`src/rtl/disp_pkg.sv`:
```
// Shared definitions for the display path: BCD digit type, limits and the
// anode "off" level used by the scanner and the decoder.
package disp_pkg;

    localparam int DIGIT_W = 4;
    localparam logic [DIGIT_W-1:0] BCD_MAX = 4'd9;

    // Anodes are active-low: a high level switches a digit off.
    localparam logic AN_OFF = 1'b1;

    typedef logic [DIGIT_W-1:0] bcd_digit_t;

    // True when the nibble is a legal decimal digit.
    function automatic logic is_bcd(input bcd_digit_t nibble);
        return (nibble <= BCD_MAX);
    endfunction

endpackage

```
`src/rtl/disp_scan_tick_gen.sv`:
```
// Free-running divider: counts 0..DIV-1 and raises tick during the last count.
// Used by the display scanner and reusable by other slow timing logic.
module tick_gen #(
    parameter int DIV = 27000
) (
    input  logic clk,
    input  logic rst,
    output logic tick
);

    localparam int CW = (DIV > 1) ? $clog2(DIV) : 1;

    logic [CW-1:0] cnt_reg;

    assign tick = (cnt_reg == CW'(DIV - 1));

    // Wrapping refresh counter; the wrap happens on the tick cycle.
    always_ff @(posedge clk) begin
        if (rst) begin
            cnt_reg <= '0;
        end else if (tick) begin
            cnt_reg <= '0;
        end else begin
            cnt_reg <= cnt_reg + 1'b1;
        end
    end

endmodule

```
`src/rtl/disp_scan.sv`:
```
// Multiplexed 7-segment scanner: holds a packed BCD value, steps through its
// digits once per refresh tick and drives the decoder input and the
// active-low anode lines, with optional leading-zero blanking.
module disp_scan
    import disp_pkg::*;
#(
    parameter int N_DIGITS    = 4,
    parameter int REFRESH_DIV = 27000
) (
    input  logic                        clk,
    input  logic                        rst,
    input  logic                        load_i,
    input  logic [DIGIT_W*N_DIGITS-1:0] bcd_i,
    input  logic                        blank_lz_i,
    output logic [DIGIT_W-1:0]          w_o,
    output logic [N_DIGITS-1:0]         an_o,
    output logic                        err_o
);

    localparam int IW = (N_DIGITS > 1) ? $clog2(N_DIGITS) : 1;

    logic                        tick;
    logic [IW-1:0]               idx_reg;
    logic [DIGIT_W*N_DIGITS-1:0] shadow_reg;
    bcd_digit_t                  w_reg;
    logic [N_DIGITS-1:0]         an_reg;
    logic                        err_reg;

    bcd_digit_t                  digit      [N_DIGITS];
    logic [N_DIGITS-1:0]         nib_ok;
    logic [N_DIGITS:0]           upper_zero;
    logic [N_DIGITS-1:0]         lz_vec;
    logic                        load_ok;
    logic                        blank_now;
    logic [N_DIGITS-1:0]         one_hot;
    logic [N_DIGITS-1:0]         an_next;

    tick_gen #(
        .DIV (REFRESH_DIV)
    ) u_tick (
        .clk  (clk),
        .rst  (rst),
        .tick (tick)
    );

    // upper_zero[k] is set when shadow digits N_DIGITS-1 down to k are all zero;
    // the chain is seeded with 1 above the most significant digit.
    assign upper_zero[N_DIGITS] = 1'b1;

    generate
        for (genvar gi = 0; gi < N_DIGITS; gi++) begin : g_digit
            assign digit[gi]      = shadow_reg[gi*DIGIT_W +: DIGIT_W];
            assign nib_ok[gi]     = is_bcd(bcd_i[gi*DIGIT_W +: DIGIT_W]);
            assign upper_zero[gi] = (digit[gi] == '0) && upper_zero[gi+1];
        end
    endgenerate

    assign lz_vec    = upper_zero[N_DIGITS-1:0];
    assign load_ok   = &nib_ok;
    // Digit 0 is never blanked so a zero value still shows "0".
    assign blank_now = blank_lz_i && (idx_reg != '0) && lz_vec[idx_reg];
    assign one_hot   = N_DIGITS'(1) << idx_reg;
    assign an_next   = blank_now ? {N_DIGITS{AN_OFF}} : ~one_hot;

    // Scan index, shadow capture and registered display outputs.
    always_ff @(posedge clk) begin
        if (rst) begin
            idx_reg    <= '0;
            shadow_reg <= '0;
            w_reg      <= '0;
            an_reg     <= {N_DIGITS{AN_OFF}};
            err_reg    <= 1'b0;
        end else begin
            if (tick) begin
                idx_reg <= (idx_reg == IW'(N_DIGITS - 1)) ? '0 : idx_reg + 1'b1;
            end
            if (load_i && load_ok) begin
                shadow_reg <= bcd_i;
            end
            // Outputs follow the index and shadow as they stood before this edge.
            w_reg   <= digit[idx_reg];
            an_reg  <= an_next;
            err_reg <= load_i && !load_ok;
        end
    end

    assign w_o   = w_reg;
    assign an_o  = an_reg;
    assign err_o = err_reg;

endmodule

```
`config.mk`:
```
export PLATFORM = asap7
export DESIGN_NAME = disp_scan
export DESIGN_NICKNAME = d
export VERILOG_FILES = /design/src/rtl/disp_pkg.sv /design/src/rtl/disp_scan_tick_gen.sv /design/src/rtl/disp_scan.sv
export SDC_FILE = /design/constraint.sdc
export NUM_CORES = 1
export LEC_CHECK = 0
export BUFFER_PORTS_ARGS = -buffer_cell BUFx2_ASAP7_75t_R
export CAP_MARGIN = 15
export CORE_AREA = 1 1 8.3 8.5
export CORNER = TC
export DETAILED_ROUTE_END_ITERATION = 16
export DIE_AREA = 0 0 9.3 9.5
export PLACE_DENSITY = 0.77
export SLEW_MARGIN = 20
export SYNTH_ARGS = -nofsm -noshare
export SYNTH_HDL_FRONTEND = slang
export SYNTH_HIERARCHICAL = 1
export SYNTH_MINIMUM_KEEP_SIZE = 0
export SYNTH_SLANG_ARGS = --single-unit
export TNS_END_PERCENT = 20
```
`constraint.sdc`:
```
# times in ps, capacitances in fF
create_clock -name clk -period 335 [get_ports clk]
set_clock_uncertainty 20 [all_clocks]
set_input_delay 67 -clock clk [delete_from_list [all_inputs] [get_ports clk]]
set_output_delay 67 -clock clk [all_outputs]
set_load 10 [all_outputs]
```
`asap7_excerpts/config.mk`:
```
# Some lines of asap7/config.mk
# The design's config.mk overrides what is set with ?=.
export DONT_USE_CELLS          = *x1p*_ASAP7* *xp*_ASAP7*
export DONT_USE_CELLS          += SDF* ICG*
export IO_PLACER_H             ?= M4
export IO_PLACER_V             ?= M5
export PLACE_DENSITY ?= 0.60
export MIN_ROUTING_LAYER       ?= M2
export MIN_CLK_ROUTING_LAYER   ?= M4
export MAX_ROUTING_LAYER       ?= M7
```
`asap7_excerpts/tech.lef`:
```
# Some lines of asap7/lef/asap7_tech_1x_201209.lef
LAYER M2
  TYPE ROUTING ;
  DIRECTION HORIZONTAL ;
  WIDTH 0.018 ;
  PITCH 0.045 0.036 ;
END M2
LAYER M3
  TYPE ROUTING ;
  DIRECTION VERTICAL ;
  PITCH 0.036 ;
  WIDTH 0.018 ;
END M3
LAYER M4
  TYPE ROUTING ;
  DIRECTION HORIZONTAL ;
  PITCH 0.048 ;
  WIDTH 0.024 ;
END M4
LAYER M5
  TYPE ROUTING ;
  DIRECTION VERTICAL ;
  PITCH 0.048 ;
  WIDTH 0.024 ;
END M5
LAYER M6
  TYPE ROUTING ;
  DIRECTION HORIZONTAL ;
  PITCH 0.064 ;
  WIDTH 0.032 ;
END M6
LAYER M7
  TYPE ROUTING ;
  DIRECTION VERTICAL ;
  PITCH 0.064 ;
  WIDTH 0.032 ;
  TYPE ROUTING ;
  DIRECTION VERTICAL ;
END M7
# Some lines of asap7/lef/asap7sc7p5t_28_R_1x_220121a.lef
SITE asap7sc7p5t
  CLASS CORE ;
  SIZE 0.054 BY 0.270 ;
END asap7sc7p5t
```
`asap7_excerpts/setRC.tcl`:
```
# Some lines of asap7/setRC.tcl
# Resistance in kohm and capacitance in fF, per um of wire. Final timing uses extracted values instead.
set_layer_rc -layer M2 -resistance 4.62311E-02 -capacitance 1.84542E-01
set_layer_rc -layer M3 -resistance 3.63251E-02 -capacitance 1.53955E-01
set_layer_rc -layer M4 -resistance 2.03083E-02 -capacitance 1.89434E-01
set_layer_rc -layer M5 -resistance 1.93005E-02 -capacitance 1.71593E-01
set_layer_rc -layer M6 -resistance 1.18619E-02 -capacitance 1.76146E-01
set_layer_rc -layer M7 -resistance 1.25311E-02 -capacitance 1.47030E-01
set_wire_rc -signal -resistance 3.23151E-02 -capacitance 1.73323E-01
set_wire_rc -clock -resistance 5.13971E-02 -capacitance 1.44549E-01
```
`asap7_excerpts/cells.lib`:
```
/* Parts of the Liberty data used for synthesis and timing (excerpt, values as in the source).
   Cells: for some kinds of gate, the type with the most instances after synthesis of the first run.
   Some cells of the worst setup path after synthesis of the first run are included. Delay tables
   are given for some arcs of that path, cut to the rows and columns near its slews and loads.
   Further tables are examples, with their first few index points only. All files have the units and
   conditions of the first. Everything else is left out. */
/* asap7/lib/NLDM/asap7sc7p5t_AO_RVT_TT_nldm_211120.lib.gz */
library (asap7sc7p5t_AO_RVT_TT_nldm_211120) {
  delay_model : table_lookup;
  capacitive_load_unit (1,ff);
  leakage_power_unit : "1pW";
  time_unit : "1ps";
  voltage_unit : "1V";
  nom_temperature : 25;
  nom_voltage : 0.7;
  operating_conditions (PVT_0P7V_25C) {
    process : 1;
    temperature : 25;
    voltage : 0.7;
  }
  cell (AOI221x1_ASAP7_75t_R) {
    area : 0.20412;
    leakage_power () {
      value : 109.734;
    }
    pin (Y) {
      direction : output;
      function : "(!A1 * !B1 * !C) + (!A1 * !B2 * !C) + (!A2 * !B1 * !C) + (!A2 * !B2 * !C)";
      max_capacitance : 46.08;
    }
    pin (A1) {
      direction : input;
      capacitance : 0.882277;
    }
    pin (A2) {
      direction : input;
      capacitance : 0.835462;
    }
    pin (B1) {
      direction : input;
      capacitance : 0.88196;
    }
    pin (B2) {
      direction : input;
      capacitance : 0.841105;
    }
    pin (C) {
      direction : input;
      capacitance : 0.869254;
    }
  }
}
/* asap7/lib/NLDM/asap7sc7p5t_INVBUF_RVT_TT_nldm_220122.lib.gz */
library (asap7sc7p5t_INVBUF_RVT_TT_nldm_211120) {
  lu_table_template (delay_template_7x7_x1) {
    variable_1 : input_net_transition;
    variable_2 : total_output_net_capacitance;
  }
  cell (BUFx6f_ASAP7_75t_R) {
    area : 0.1458;
    pin (Y) {
      direction : output;
      function : "A";
      max_capacitance : 184.32;
      timing () {
        related_pin : "A";
        timing_sense : positive_unate;
        timing_type : combinational;
        cell_fall (delay_template_7x7_x1) {
          index_1 ("20, 40");
          index_2 ("2.88, 5.76, 11.52");
          values ( \
            "21.2604, 23.4789, 27.2467", \
            "27.2737, 29.6023, 33.501" \
          );
        }
      }
    }
    pin (A) {
      direction : input;
      capacitance : 1.20287;
    }
  }
  cell (INVx1_ASAP7_75t_R) {
    area : 0.04374;
    leakage_power () {
      value : 51.1588;
    }
    pin (Y) {
      direction : output;
      function : "!A";
      max_capacitance : 46.08;
      timing () {
        related_pin : "A";
        timing_sense : negative_unate;
        timing_type : combinational;
        cell_rise (delay_template_7x7_x1) {
          index_1 ("5, 10, 20");
          index_2 ("0.72, 1.44, 2.88");
          values ( \
            "6.90715, 9.84125, 15.5755", \
            "8.69936, 11.6159, 17.3129", \
            "11.5932, 15.2686, 21.1646" \
          );
        }
      }
    }
    pin (A) {
      direction : input;
      capacitance : 0.619928;
    }
  }
}
/* asap7/lib/NLDM/asap7sc7p5t_SEQ_RVT_TT_nldm_220123.lib */
library (asap7sc7p5t_SEQ_RVT_TT_nldm_220123) {
  lu_table_template (delay_template_7x7) {
    variable_1 : input_net_transition;
    variable_2 : total_output_net_capacitance;
  }
  power_lut_template (passive_power_template_7x1) {
    variable_1 : input_transition_time;
  }
  cell (DFFHQNx1_ASAP7_75t_R) {
    area : 0.2916;
    leakage_power () {
      value : 229.737;
    }
    pin (QN) {
      direction : output;
      function : "IQN";
      max_capacitance : 46.08;
      timing () {
        related_pin : "CLK";
        timing_sense : non_unate;
        timing_type : rising_edge;
        cell_fall (delay_template_7x7) {
          index_1 ("5, 10");
          index_2 ("2.88, 5.76, 11.52");
          values ( \
            "58.9449, 71.3712, 92.0028", \
            "60.6831, 73.1098, 93.7363" \
          );
        }
      }
    }
    pin (CLK) {
      direction : input;
      capacitance : 0.474736;
      internal_power () {
        when : "(!D * !QN)";
        fall_power (passive_power_template_7x1) {
          index_1 ("5, 10, 20");
          values ( \
            "0.573837, 0.570405, 0.564506" \
          );
        }
      }
    }
    pin (D) {
      direction : input;
      capacitance : 0.558822;
    }
    ff (IQN,IQNN) {
      clocked_on : "CLK";
      next_state : "!D";
    }
  }
}
/* asap7/lib/NLDM/asap7sc7p5t_SIMPLE_RVT_TT_nldm_211120.lib.gz */
library (asap7sc7p5t_SIMPLE_RVT_TT_nldm_211120) {
  lu_table_template (delay_template_7x7_x1) {
    variable_1 : input_net_transition;
    variable_2 : total_output_net_capacitance;
  }
  cell (NOR2x1_ASAP7_75t_R) {
    area : 0.08748;
    leakage_power () {
      value : 82.0628;
    }
    pin (Y) {
      direction : output;
      function : "(!A * !B)";
      max_capacitance : 46.08;
    }
    pin (A) {
      direction : input;
      capacitance : 1.00136;
    }
    pin (B) {
      direction : input;
      capacitance : 1.01718;
    }
  }
  cell (OR5x1_ASAP7_75t_R) {
    area : 0.11664;
    pin (Y) {
      direction : output;
      function : "(A) + (B) + (C) + (D) + (E)";
      max_capacitance : 46.08;
      timing () {
        related_pin : "C";
        timing_sense : positive_unate;
        timing_type : combinational;
        cell_fall (delay_template_7x7_x1) {
          index_1 ("10, 20");
          index_2 ("1.44, 2.88");
          values ( \
            "48.6544, 55.9246", \
            "50.6988, 57.9767" \
          );
        }
      }
    }
    pin (A) {
      direction : input;
      capacitance : 0.516661;
    }
    pin (B) {
      direction : input;
      capacitance : 0.469667;
    }
    pin (C) {
      direction : input;
      capacitance : 0.468006;
    }
    pin (D) {
      direction : input;
      capacitance : 0.468636;
    }
    pin (E) {
      direction : input;
      capacitance : 0.505944;
    }
  }
}
```
; Word-level counts from Yosys, hierarchy flattened
; Index checks and enable logic that the tools add are counted.
[word_totals]
ff_bits = 42
latch_bits = 0
mem_bits_rw = 0
rom_bits = 0
inputBits = 20
output_inout_bits = 9
n_memories = 0
[classes]
n_addsub = 2
n_mul = 0
n_div = 0
n_lt_le_gt_ge = 6
eq_ne = 2
n_shift = 1
mux = 6
bitwise_logic = 2
n_reduce_logical = 16
[ops]
columns = op, count
row1 = <= comparator 4 bit (second input constant), 4
row2 = zero test 4 bit, 4
row3 = adder 15 x 1 -> 15 bit (second input constant), 1
row4 = == test 15 bit (second input constant), 1
row5 = binary-select mux 4 bit (select 2 bit), 1
row6 = 2-to-1 mux 4 bit, 2
row7 = logical AND 1 bit, 7
row8 = NOT 4 bit, 1
row9 = AND reduction 4 bit, 1
row10 = OR reduction 2 bit, 2
row11 = left shift 1 x 2 -> 4 bit (first input constant), 1
row12 = greater-or-equal comparator 3 bit (second input constant), 1
row13 = < comparator 2 x 3 -> 1 bit (second input constant), 1
row14 = NOT 2 -> 3 bit, 1
row15 = adder 2 x 1 -> 2 bit (second input constant), 1
row16 = binary-select mux 1 bit (select 2 bit), 1
row17 = == test 2 bit (second input constant), 1
row18 = 2-to-1 mux 2 bit, 1
row19 = nonzero test 2 bit, 1
row20 = zero test 1 bit, 1
row21 = 2-to-1 mux 1 bit, 1

; Logic depth before layout (Yosys ltp)
; Gate-level depths: netlist of the first run.
[logic_depth]
ltp_word = 8
mapped_depth = 8
depth_no_buf = 7

; Cells and area by module
; Netlist of the first run, hierarchy kept.
[modules_own_cells]
columns = mod, n_inst, cells_each, area_per_inst_um2, seq_area_each_um2
row1 = disp_scan, 1, 135, 19.435, 7.873
row2 = tick_gen, 1, 70, 9.783, 4.374

; Worst setup path before layout of the first run
; Ideal clock, no wire load.
[synth_path]
path_type = flip-flop to flip-flop
from = register u_tick.cnt_reg[0]
to = register idx_reg[1]
arrival_time_ps = 281.3
slack_ps = 13.3
stages_incl_launch_ff = 8
n_path_buf = 1
cell_sequence = DFFHQNx1 > OR3x1 > OR4x1 > OR5x1 > BUFx6f > INVx1 > AO21x1 > AND3x1
[synth_between]
elab_chain_cells = 1
[synth_lines]
columns = element, line
row1 = "start, declared", disp_scan_tick_gen.sv:13  ; logic [CW-1:0] cnt_reg;
row2 = "start signal, assigned", disp_scan_tick_gen.sv:24  ; cnt_reg <= cnt_reg + 1'b1;
row3 = == test 15 bit, disp_scan_tick_gen.sv:15  ; assign tick = (cnt_reg == CW'(DIV - 1));
row4 = named net tick, disp_scan.sv:22  ; logic tick;
row5 = "end signal, assigned", disp_scan.sv:75  ; idx_reg <= (idx_reg == IW'(N_DIGITS - 1)) ? '0 : idx_reg + 1'b1;
row6 = "end, declared", disp_scan.sv:23  ; logic [IW-1:0] idx_reg;
; The timed path passes the listed nets, and every way through them passes these cells.
; A chain may end at the register's enable or synchronous reset.

; Final worst setup path of the first run
; Same ends and word-level chain as after synthesis.

; The excerpt's cells in the synthesized netlist of the first run
[synth_cells_by_type]
columns = cell, count, area_um2
row1 = DFFHQNx1, 42, 12.247
row2 = INVx1, 28, 1.225
row3 = NOR2x1, 17, 1.487
row4 = AOI221x1, 16, 3.266
row5 = BUFx6f, 2, 0.292
row6 = OR5x1, 2, 0.233
row7 = other types (22), 98, 10.468
row8 = all cells, 205, 29.218

; Cell delays on the worst setup path before layout of the first run
; Ideal clock, no wire load.
[synth_path_start]
path_type = flip-flop to flip-flop
launch_clock_arrival_ps = 0.0
[synth_arcs]
columns = cell, arc, edge_in_out, in_slew_ps, load_cap_fF, cell_delay_ps
row1 = DFFHQNx1, CLK->QN, rise->fall, 0.0, 3.67, 60.6
row2 = OR3x1, A->Y, fall->fall, 40.0, 2.10, 41.5
row3 = OR4x1, D->Y, fall->fall, 21.6, 0.47, 38.4
row4 = OR5x1, C->Y, fall->fall, 12.5, 2.83, 56.2
row5 = BUFx6f, A->Y, fall->fall, 31.2, 5.48, 26.7
row6 = INVx1, A->Y, fall->rise, 11.6, 2.14, 15.0
row7 = AO21x1, A1->Y, rise->rise, 21.7, 0.55, 19.5
row8 = AND3x1, C->Y, rise->rise, 10.0, 0.56, 23.5
[synth_capture]
arrival_time_ps = 281.3
required_ps = 294.6
slack_ps = 13.3

==> impl_metrics.yaml, run 1 <==
outcome:
  status: "completed"
pwr:
  power.internal_uw: 202
  finalPower_uw: 270
  p_switching_uw: 68.3
  ir_drop_mv: 1.48
  p_leak_uw: 0.0271
  swShare_pct: 25.3
  pwr-share-clk_pct: 30.4
  pwr-share-seq_pct: 58.2
  combPwrFrac_pct: 11.5
  power_density_nw_per_um2: 8200
route:
  wl_per_cell_um: 1.50
  drt_pass1_iterations: 4
  viasPerCell: 6.38
  vias: 1851
  ant_nets: 0
  drcViolationCount: 0
  routed_wl_um: 436
  drt_iter0_drc: 53
grt:
  grt_max_degree: 21
  overflow: 0
  grt_pass1_wl_um: 767
  grt_pass1_vias: 1747
  grt_usage_pct: 6.67
setup_path:
  critPathCaptureType: "flop"
  cp-start-kind: "flop"
  cp_cell_sequence: "OR3x1 -> OR4x1 -> OR5x1 -> INVx1 -> AO21x1 -> AND3x1"
  crit_required_ps: 361
  crit_type: "flop to flop"
  slowest_stage: "DFFHQNx1"
  cp_max_fo: 5
  slowest_delay_ps: 74
  crit_arrival_ps: 330
sta:
  rsz0062_at_grt: "false"
  max-slew-margin-rel_pct: 66.1
  min_period_ps: 304
  final.setup.tns_ps: 0
  report.final.slew_viol_count: 0
  worst_slew_pin_slew_ps: 108
  fmax_ghz: 3.29
  fin_crit_sh_pct: 90.8
  hold_violations: 0
  setup_violations: 0
finish:
  area_growth_pct: 12.9
  nFillCells: 291
  antennaDiodeCount: 0
  final_nets: 255
  largest_reg_flops: 16
  drive_gt1_share_pct: 33.9
cts:
  clock-sinks: 42
  clk_pin_slew_ps: 38
  cts_tree: "built"
  numCtsBuffers: 5
  cts.hold.buffers_added: 0
  ctsResizeCount: 0
  cts_buffer_depth: 2
  cts-root-buf: "BUFx2"
  cts_setup_buffers: 0
  h-tree-depth: 2
  clk_latency_ps: 54
yosys:
  syn_inst: 205
  yosysMostFrequentCell: "DFFHQNx1"
  yosysTopAreaCell: "DFFHQNx1"
  ys_top_cells_by_count: "42 x DFFHQNx1, 28 x INVx1, 17 x NOR2x1"
  synth_xor_area_share_pct: 2.74
  avgSynthCellArea_um2: 0.143
  synth-adder-area-share_pct: 0
  async_flop_share_pct: 0
  synth_nets: 225
  ys_top_cells_by_area: "DFFHQNx1 42%, AOI221x1 11%, NOR2x1 5.1%, INVx1 4.2%, NAND2x1 3.9%"
  synth.top_cell.area_share_pct: 41.9
  ys.flop_type: "DFFHQNx1"
  yosys_register_bits: 42
  synth-simple-area-share_pct: 23.4
  netlist_area_um2: 29.2
  synth-compound-area-share_pct: 23.1
  seq_area_frac_synth_pct: 41.9
  yosys_warnings: 33
  synth_comb_area_leader: "simple AND/OR/NAND/NOR gates"
  ys_types: 28
die:
  core-area_um2: 52.8
  die_h_um: 9.50
  rows: 27
  initial_utilization_pct: 55.4
  io-pin-count: 29
  die_area_um2: 88.4
  chipWidth_um: 9.30
place:
  routabilityCongestion: 0.523
  port_buffers: 28
  dp_hpwl_um: 336
worst_hold_path:
  min_path_type: "input port to flop"
flow_run:
  max-cap-violations: 0
==> metal layers <==
metal / share of wire, % / global-route usage (%) / up-vias / wire length (um)
M6: 0 / 0 / 0 / 0
M4: 8.0 / 2.99 / 11 / 35
M7: 0 / 0 / - / 0
M5: 2.1 / 2.40 / 0 / 9
M1: - / - / 786 / -
M3: 44 / 11.2 / 66 / 192
M2: 46 / 16.1 / 988 / 199
==> power by group through the flow <==
| stage | sequential (uW) | clock, uW | combinational, uW |
|---|---|---|---|
| after global placement | 164 | 0 | 31.0 |
| after CTS | 157 | 82.6 | 31.1 |
| after detailed placement | 164 | 0 | 31.1 |
| after floorplan | 163 | 0 | 23.7 |
| after global routing | 157 | 87.4 | 32.5 |
| final | 157 | 82.1 | 31.0 |
==> layout make-up <==
type | count | area [um2] | area share (%)
Inverter | 29 | 1.28 | 3.89
Tap cell | 54 | 1.57 | 4.77
Clock buffer | 8 | 0.758 | 2.30
Timing Repair Buffer | 36 | 2.74 | 8.31
Multi-Input combinational cell | 121 | 14.4 | 43.6
Sequential cell | 42 | 12.2 | 37.1
==> cell families after synthesis <==
group,Yosys count
AO/OA/AOI/OAI,45
XOR/XNOR,5
buffers and inverters,42
flip-flops,42
AND/OR/NAND/NOR,71
==> worst paths after layout <==
kind                                              startpoint                          to  cells past startpoint  slack [ps]
worst max-delay path            u_tick/cnt_reg[0]$_SDFF_PP0_     idx_reg[1]$_SDFFE_PP0P_                      6          31
worst min-delay path                                bcd_i[4]  shadow_reg[4]$_SDFFE_PP0P_                      3          14
worst max register to register  u_tick/cnt_reg[0]$_SDFF_PP0_     idx_reg[1]$_SDFFE_PP0P_                      6          31
worst min register to register    shadow_reg[3]$_SDFFE_PP0P_  shadow_reg[3]$_SDFFE_PP0P_                      1          42
==> critical path: cells and delay by family, from the launching register on <==
| kind | cells | cell delay [ps] |
|---|---|---|
| AO/OA/AOI/OAI | 1 | 21 |
| buffers and inverters | 1 | 20 |
| AND/OR/NAND/NOR | 4 | 160 |
| flip-flops | 1 | 74 |
==> metrics by stage <==
step	util, %	instance area [um2]	worst slack (ps)	std cells	hold WS [ps]
after global placement	61.1	32.2	39.1	282	42.6
after global routing	62.5	33.0	23.7	290	10.4
after detailed placement	61.1	32.2	30.5	282	43.1
after CTS	62.5	33.0	31.9	290	13.3
final	62.5	33.0	30.8	290	14.3
after floorplan	-	29.2	13.3	205	39.7
==> cell usage in the layout, fill, tap and decap left out, types with 2 or more instances in the layout <==
cell and instances:
OR3x1 7, AND4x2 5, AND4x1 4, XNOR2x2 2, NOR2x1 17, XOR2x2 3, AOI221x1 16, BUFx2 34
OAI21x1 9, NAND2x1 13, BUFx3 8, OA211x2 8, INVx1 28, AND2x2 3, AND3x2 4, AND5x1 3
AND3x1 2, OR5x1 2, OA21x2 8, AO211x2 2, DFFHQNx1 42, OR4x1 10
Note: power is estimated with default switching activity, not from simulation.
==> run 2: changes to the inputs <==
Settings changed: ABC_AREA set to 1, CORE_AREA 1 1 8.3 8.5 to 1 1 9 9.2, DIE_AREA 0 0 9.3 9.5 to 0 0 10 10.2, PLACE_DENSITY 0.77 to 0.79.
==> impl_metrics.yaml, run 2 <==
route:
  ant_nets: 0
  routed_wl_um: 496
  drt_pass1_iterations: 3
  wl_per_cell_um: 1.35
  vias: 2140
  drcViolationCount: 0
  viasPerCell: 5.83
  drt_iter0_drc: 29
yosys:
  synth.top_cell.area_share_pct: 33.3
  synth-simple-area-share_pct: 31.8
  synth_comb_area_leader: "simple AND/OR/NAND/NOR gates"
  yosysTopAreaCell: "DFFHQNx1"
  ys.flop_type: "DFFHQNx1"
  synth_nets: 300
  synth-adder-area-share_pct: 0
  yosys_register_bits: 42
  async_flop_share_pct: 0
  ys_types: 28
  yosysMostFrequentCell: "INVx1"
  netlist_area_um2: 36.7
  yosys_warnings: 33
  ys_top_cells_by_area: "DFFHQNx1 33%, NAND3x1 10%, OAI21x1 8.9%, AOI21x1 7.9%, NOR2x1 6.2%"
  syn_inst: 280
  ys_top_cells_by_count: "46 x INVx1, 42 x DFFHQNx1, 28 x OAI21x1"
  synth_xor_area_share_pct: 3.49
  seq_area_frac_synth_pct: 33.3
  synth-compound-area-share_pct: 20.7
  avgSynthCellArea_um2: 0.131
flow_run:
  max-cap-violations: 0
place:
  port_buffers: 28
  dp_hpwl_um: 411
  routabilityCongestion: 0.587
grt:
  grt_pass1_wl_um: 876
  overflow: 0
  grt_usage_pct: 6.73
  grt_max_degree: 19
  grt_pass1_vias: 2031
cts:
  clk_pin_slew_ps: 36
  cts_setup_buffers: 0
  clk_latency_ps: 53
  cts-root-buf: "BUFx2"
  h-tree-depth: 2
  cts_tree: "built"
  ctsResizeCount: 0
  clock-sinks: 42
  cts.hold.buffers_added: 0
  numCtsBuffers: 5
  cts_buffer_depth: 2
setup_path:
  cp_cell_sequence: "INVx1 -> NOR3x1 -> NAND2x1 -> OAI21x1 -> BUFx6f -> NOR2x1"
  cp-start-kind: "flop"
  crit_type: "flop to flop"
  crit_required_ps: 356
  critPathBufInv: 2
  cp_max_fo: 8
  slowest_stage: "DFFHQNx1"
  critPathCaptureType: "flop"
  slowest_delay_ps: 73
  crit_path_start: "u_tick/cnt_reg[12]$_SDFF_PP0_"
  worstReg2RegStart: "u_tick/cnt_reg[12]$_SDFF_PP0_"
  path_delay_family: "flip-flops"
  crit_arrival_ps: 292
finish:
  final_nets: 328
  mostFrequentLayoutCell: "INVx1"
  multi_input_area_um2: 20.6
  nFillCells: 339
  largest_reg_flops: 16
  seq_area_um2: 12.2
  drive_gt1_share_pct: 24.4
  area_growth_pct: 8.42
  final_cell_mix: "46 x INVx1, 42 x DFFHQNx1, 33 x BUFx2"
  antennaDiodeCount: 0
sta:
  hold_violations: 0
  fmax_ghz: 3.69
  fin_crit_sh_pct: 80.9
  setup_violations: 0
  min_period_ps: 271
  worst_slew_pin_slew_ps: 109
  max-slew-margin-rel_pct: 65.9
  rsz0062_at_grt: "false"
  final.setup.tns_ps: 0
  report.final.slew_viol_count: 0
  holdWs_ps: 16.7
worst_hold_path:
  min_from: "bcd_i[4]"
  min_path_type: "input port to flop"
die:
  die_h_um: 10.2
  chipWidth_um: 10
  initial_utilization_pct: 57.1
  die_area_um2: 102
  core-area_um2: 64.3
  io-pin-count: 29
  rows: 30
pwr:
  power_density_nw_per_um2: 6420
  p_leak_uw: 0.0324
  ir_drop_mv: 2.06
  finalPower_uw: 255
outcome:
  status: "completed"
## run 2: changes by cell type in the layout (fill, tap and decap cells not counted), sizes merged, moves of 7 or more
cell,previous run,this run
OA211,8,0
AO22,0,7
AOI21,1,25
AOI221,16,0
NAND3,0,24
OAI21,9,28
INV,29,51
NOR2,17,34
AND4,9,2
OR4,10,0
NAND2,13,27
## run 2: logic make-up after synthesis
logic type | Yosys count
XOR/XNOR | 8
AO/OA/AOI/OAI | 65
flip-flops | 42
buffers and inverters | 62
AND/OR/NAND/NOR | 103
## run 2: worst min-delay path: stages
cell and delay (ps):
BUFx2 16, NAND3x1 14, AOI21x1 11
## run 2: worst paths after layout
path	slack, ps	end	cells after the start
max reg2reg	64	u_tick/cnt_reg[5]$_SDFF_PP0_	6
min reg2reg	43	shadow_reg[1]$_SDFFE_PP0P_	3
max	64	u_tick/cnt_reg[5]$_SDFF_PP0_	6
min	17	shadow_reg[4]$_SDFFE_PP0P_	3
## run 2: metrics by stage
stage / instances / cell area (um2) / setup slack (ps) / util [%]
after floorplan: 280 / 36.7 / 87.6 / -
after global placement: 361 / 39.3 / 69.3 / 61.2
after detailed placement: 361 / 39.3 / 67.9 / 61.2
after CTS: 367 / 39.8 / 65.3 / 61.9
after global routing: 367 / 39.8 / 52.3 / 61.9
final: 367 / 39.8 / 64.1 / 61.9
## run 2: area by class of cell
type / count / area share, %
flip-flops and latches: 42 / 30.8
multi-input cells: 176 / 51.6
inverters: 51 / 5.86
well taps: 60 / 4.39
clock buffers: 6 / 1.21
repair buffers: 32 / 6.15
## run 2: per-layer routing
metal	routed length (um)	share of wire, %	global-route usage, %
M7	0	0	0
M6	0	0	0
M5	16	3.2	2.74
M4	37	7.5	2.40
M3	223	45	11.6
M2	219	44	16.3
## run 2: power by group
group,switching (uW),internal (uW)
Clock,43.3,20.8
Combinational,25.1,12.9
Sequential,2.03,151
Total,70.5,185
==> run 3: changes to the inputs <==
Clock period 335 ps to 250 ps, I/O delays scaled along.
==> impl_metrics.yaml, run 3 (synthesized netlist as in run 2, its figures left out) <==
die:
  initial_utilization_pct: 57.1
  die_area_um2: 102
  rows: 30
  die_h_um: 10.2
  io-pin-count: 29
  core-area_um2: 64.3
  chipWidth_um: 10
route:
  wl_m2_um: 229
  route.m4.wl_um: 40
  routed_wl_um: 547
  drt_iter0_drc: 47
  ant_nets: 0
  wl_per_cell_um: 1.35
  viasPerCell: 5.76
  drcViolationCount: 0
  wl_m3_um: 259
  vias: 2331
  drt_pass1_iterations: 2
grt:
  grt_max_degree: 18
  grt_pass1_wl_um: 947
  grt_usage_pct: 7.16
  overflow: 0
  grt_pass1_vias: 2219
setup_path:
  crit_required_ps: 272
  cp_max_fo: 3
  crit_arrival_ps: 264
  cp-start-kind: "flop"
  crit_type: "flop to flop"
  r2r_slack_ps: 9
  critPathCaptureType: "flop"
pwr:
  p_leak_uw: 0.0380
  ir_drop_mv: 2.18
  power_density_nw_per_um2: 8310
place:
  routabilityCongestion: 0.560
  port_buffers: 28
  dp_hpwl_um: 438
  pre_cts_ws_ps: 6.71
sta:
  hold_violations: 0
  fin_crit_sh_pct: 96.6
  timing.final.ws_setup_ps: 8.55
  min_period_ps: 241
  setup_violations: 0
  report.final.slew_viol_count: 0
  rsz0062_at_grt: "true"
  worst_slew_pin_slew_ps: 95.7
  fmax_ghz: 4.14
  max-slew-margin-rel_pct: 70.1
finish:
  final_cell_mix: "48 x BUFx2, 46 x INVx1, 42 x DFFHQNx1"
  antennaDiodeCount: 0
  mostFrequentLayoutCell: "BUFx2"
  final_nets: 364
  area_growth_pct: 17.1
  drive_gt1_share_pct: 32.8
  final_util_pct: 66.9
  largest_reg_flops: 16
cts:
  clk_pin_slew_ps: 37
  h-tree-depth: 2
  clock-sinks: 42
  numCtsBuffers: 5
  clk_latency_ps: 54
  cts-root-buf: "BUFx2"
  ctsResizeCount: 0
  cts_tree: "built"
  cts_buffer_depth: 2
worst_hold_path:
  min_path_type: "input port to flop"
flow_run:
  max-cap-violations: 0
outcome:
  status: "completed"
[run 3: cell types whose count changed in the layout (fill, tap and decap cells not counted)]
cell,delta
BUFx3,+21
BUFx2,+15
BUFx6f,+2
BUFx4f,-1
INVx3,+1
[run 3: timing repair]
action | 4_1_cts | 5_1_grt
setup endpoints to repair | 0 | 3
setup buffers | 0 | 2
endpoints found under the hold margin | 13 | 0
hold buffers | 13 | 0
[run 3: final timing paths]
path | startpoint | endpoint | depth (start not counted)
setup / recovery | u_tick/cnt_reg[4]$_SDFF_PP0_ | idx_reg[0]$_SDFFE_PP0P_ | 6
hold / removal | bcd_i[10] | shadow_reg[10]$_SDFFE_PP0P_ | 3
setup reg to reg | u_tick/cnt_reg[4]$_SDFF_PP0_ | idx_reg[0]$_SDFFE_PP0P_ | 6
hold reg to reg | shadow_reg[3]$_SDFFE_PP0P_ | shadow_reg[3]$_SDFFE_PP0P_ | 3
[run 3: area by class of cell]
cell class              instances  area, um2
flip-flops and latches         42       12.2
clock inverters                 1     0.0729
well taps                      60       1.75
inverters                      51       2.33
fillers                       341       21.3
repair buffers                 68       5.53
clock buffers                   7      0.510
multi-input cells             176       20.6
[run 3: power breakdown]
part / internal (uW) / switching (uW)
Sequential: 203 / 2.36
Clock: 29.9 / 63.1
Combinational: 23.5 / 35.9
Total: 256 / 101
[run 3: worst max-delay path, cell delays in order, from the launching register on]
cell and delay [ps]:
DFFHQNx1 72, INVx1 22, AND3x1 28, AND4x1 35, INVx1 16, NAND2x1 13
AND3x1 26
[run 3: routing by layer]
metal | GRT usage, % | vias up | part of all wire, %
M1 | - | 1013 | -
M2 | 16.6 | 1216 | 42
M3 | 13.9 | 86 | 47
M4 | 1.96 | 16 | 7.3
M5 | 2.27 | 0 | 3.1
M6 | 0 | 0 | 0
M7 | 0 | - | 0
[run 3: through the flow]
stage	setup TNS, ps	cell area, um2	hold WS (ps)	instances	power, uW
after CTS	0	42.8	1.08	403	359
final	0	43.0	4.31	405	357
after global placement	0	41.3	43.0	382	269
after floorplan	0	36.7	41.1	280	259
after global routing	-1.06	43.0	1.17	405	367
after detailed placement	0	41.3	43.1	382	269
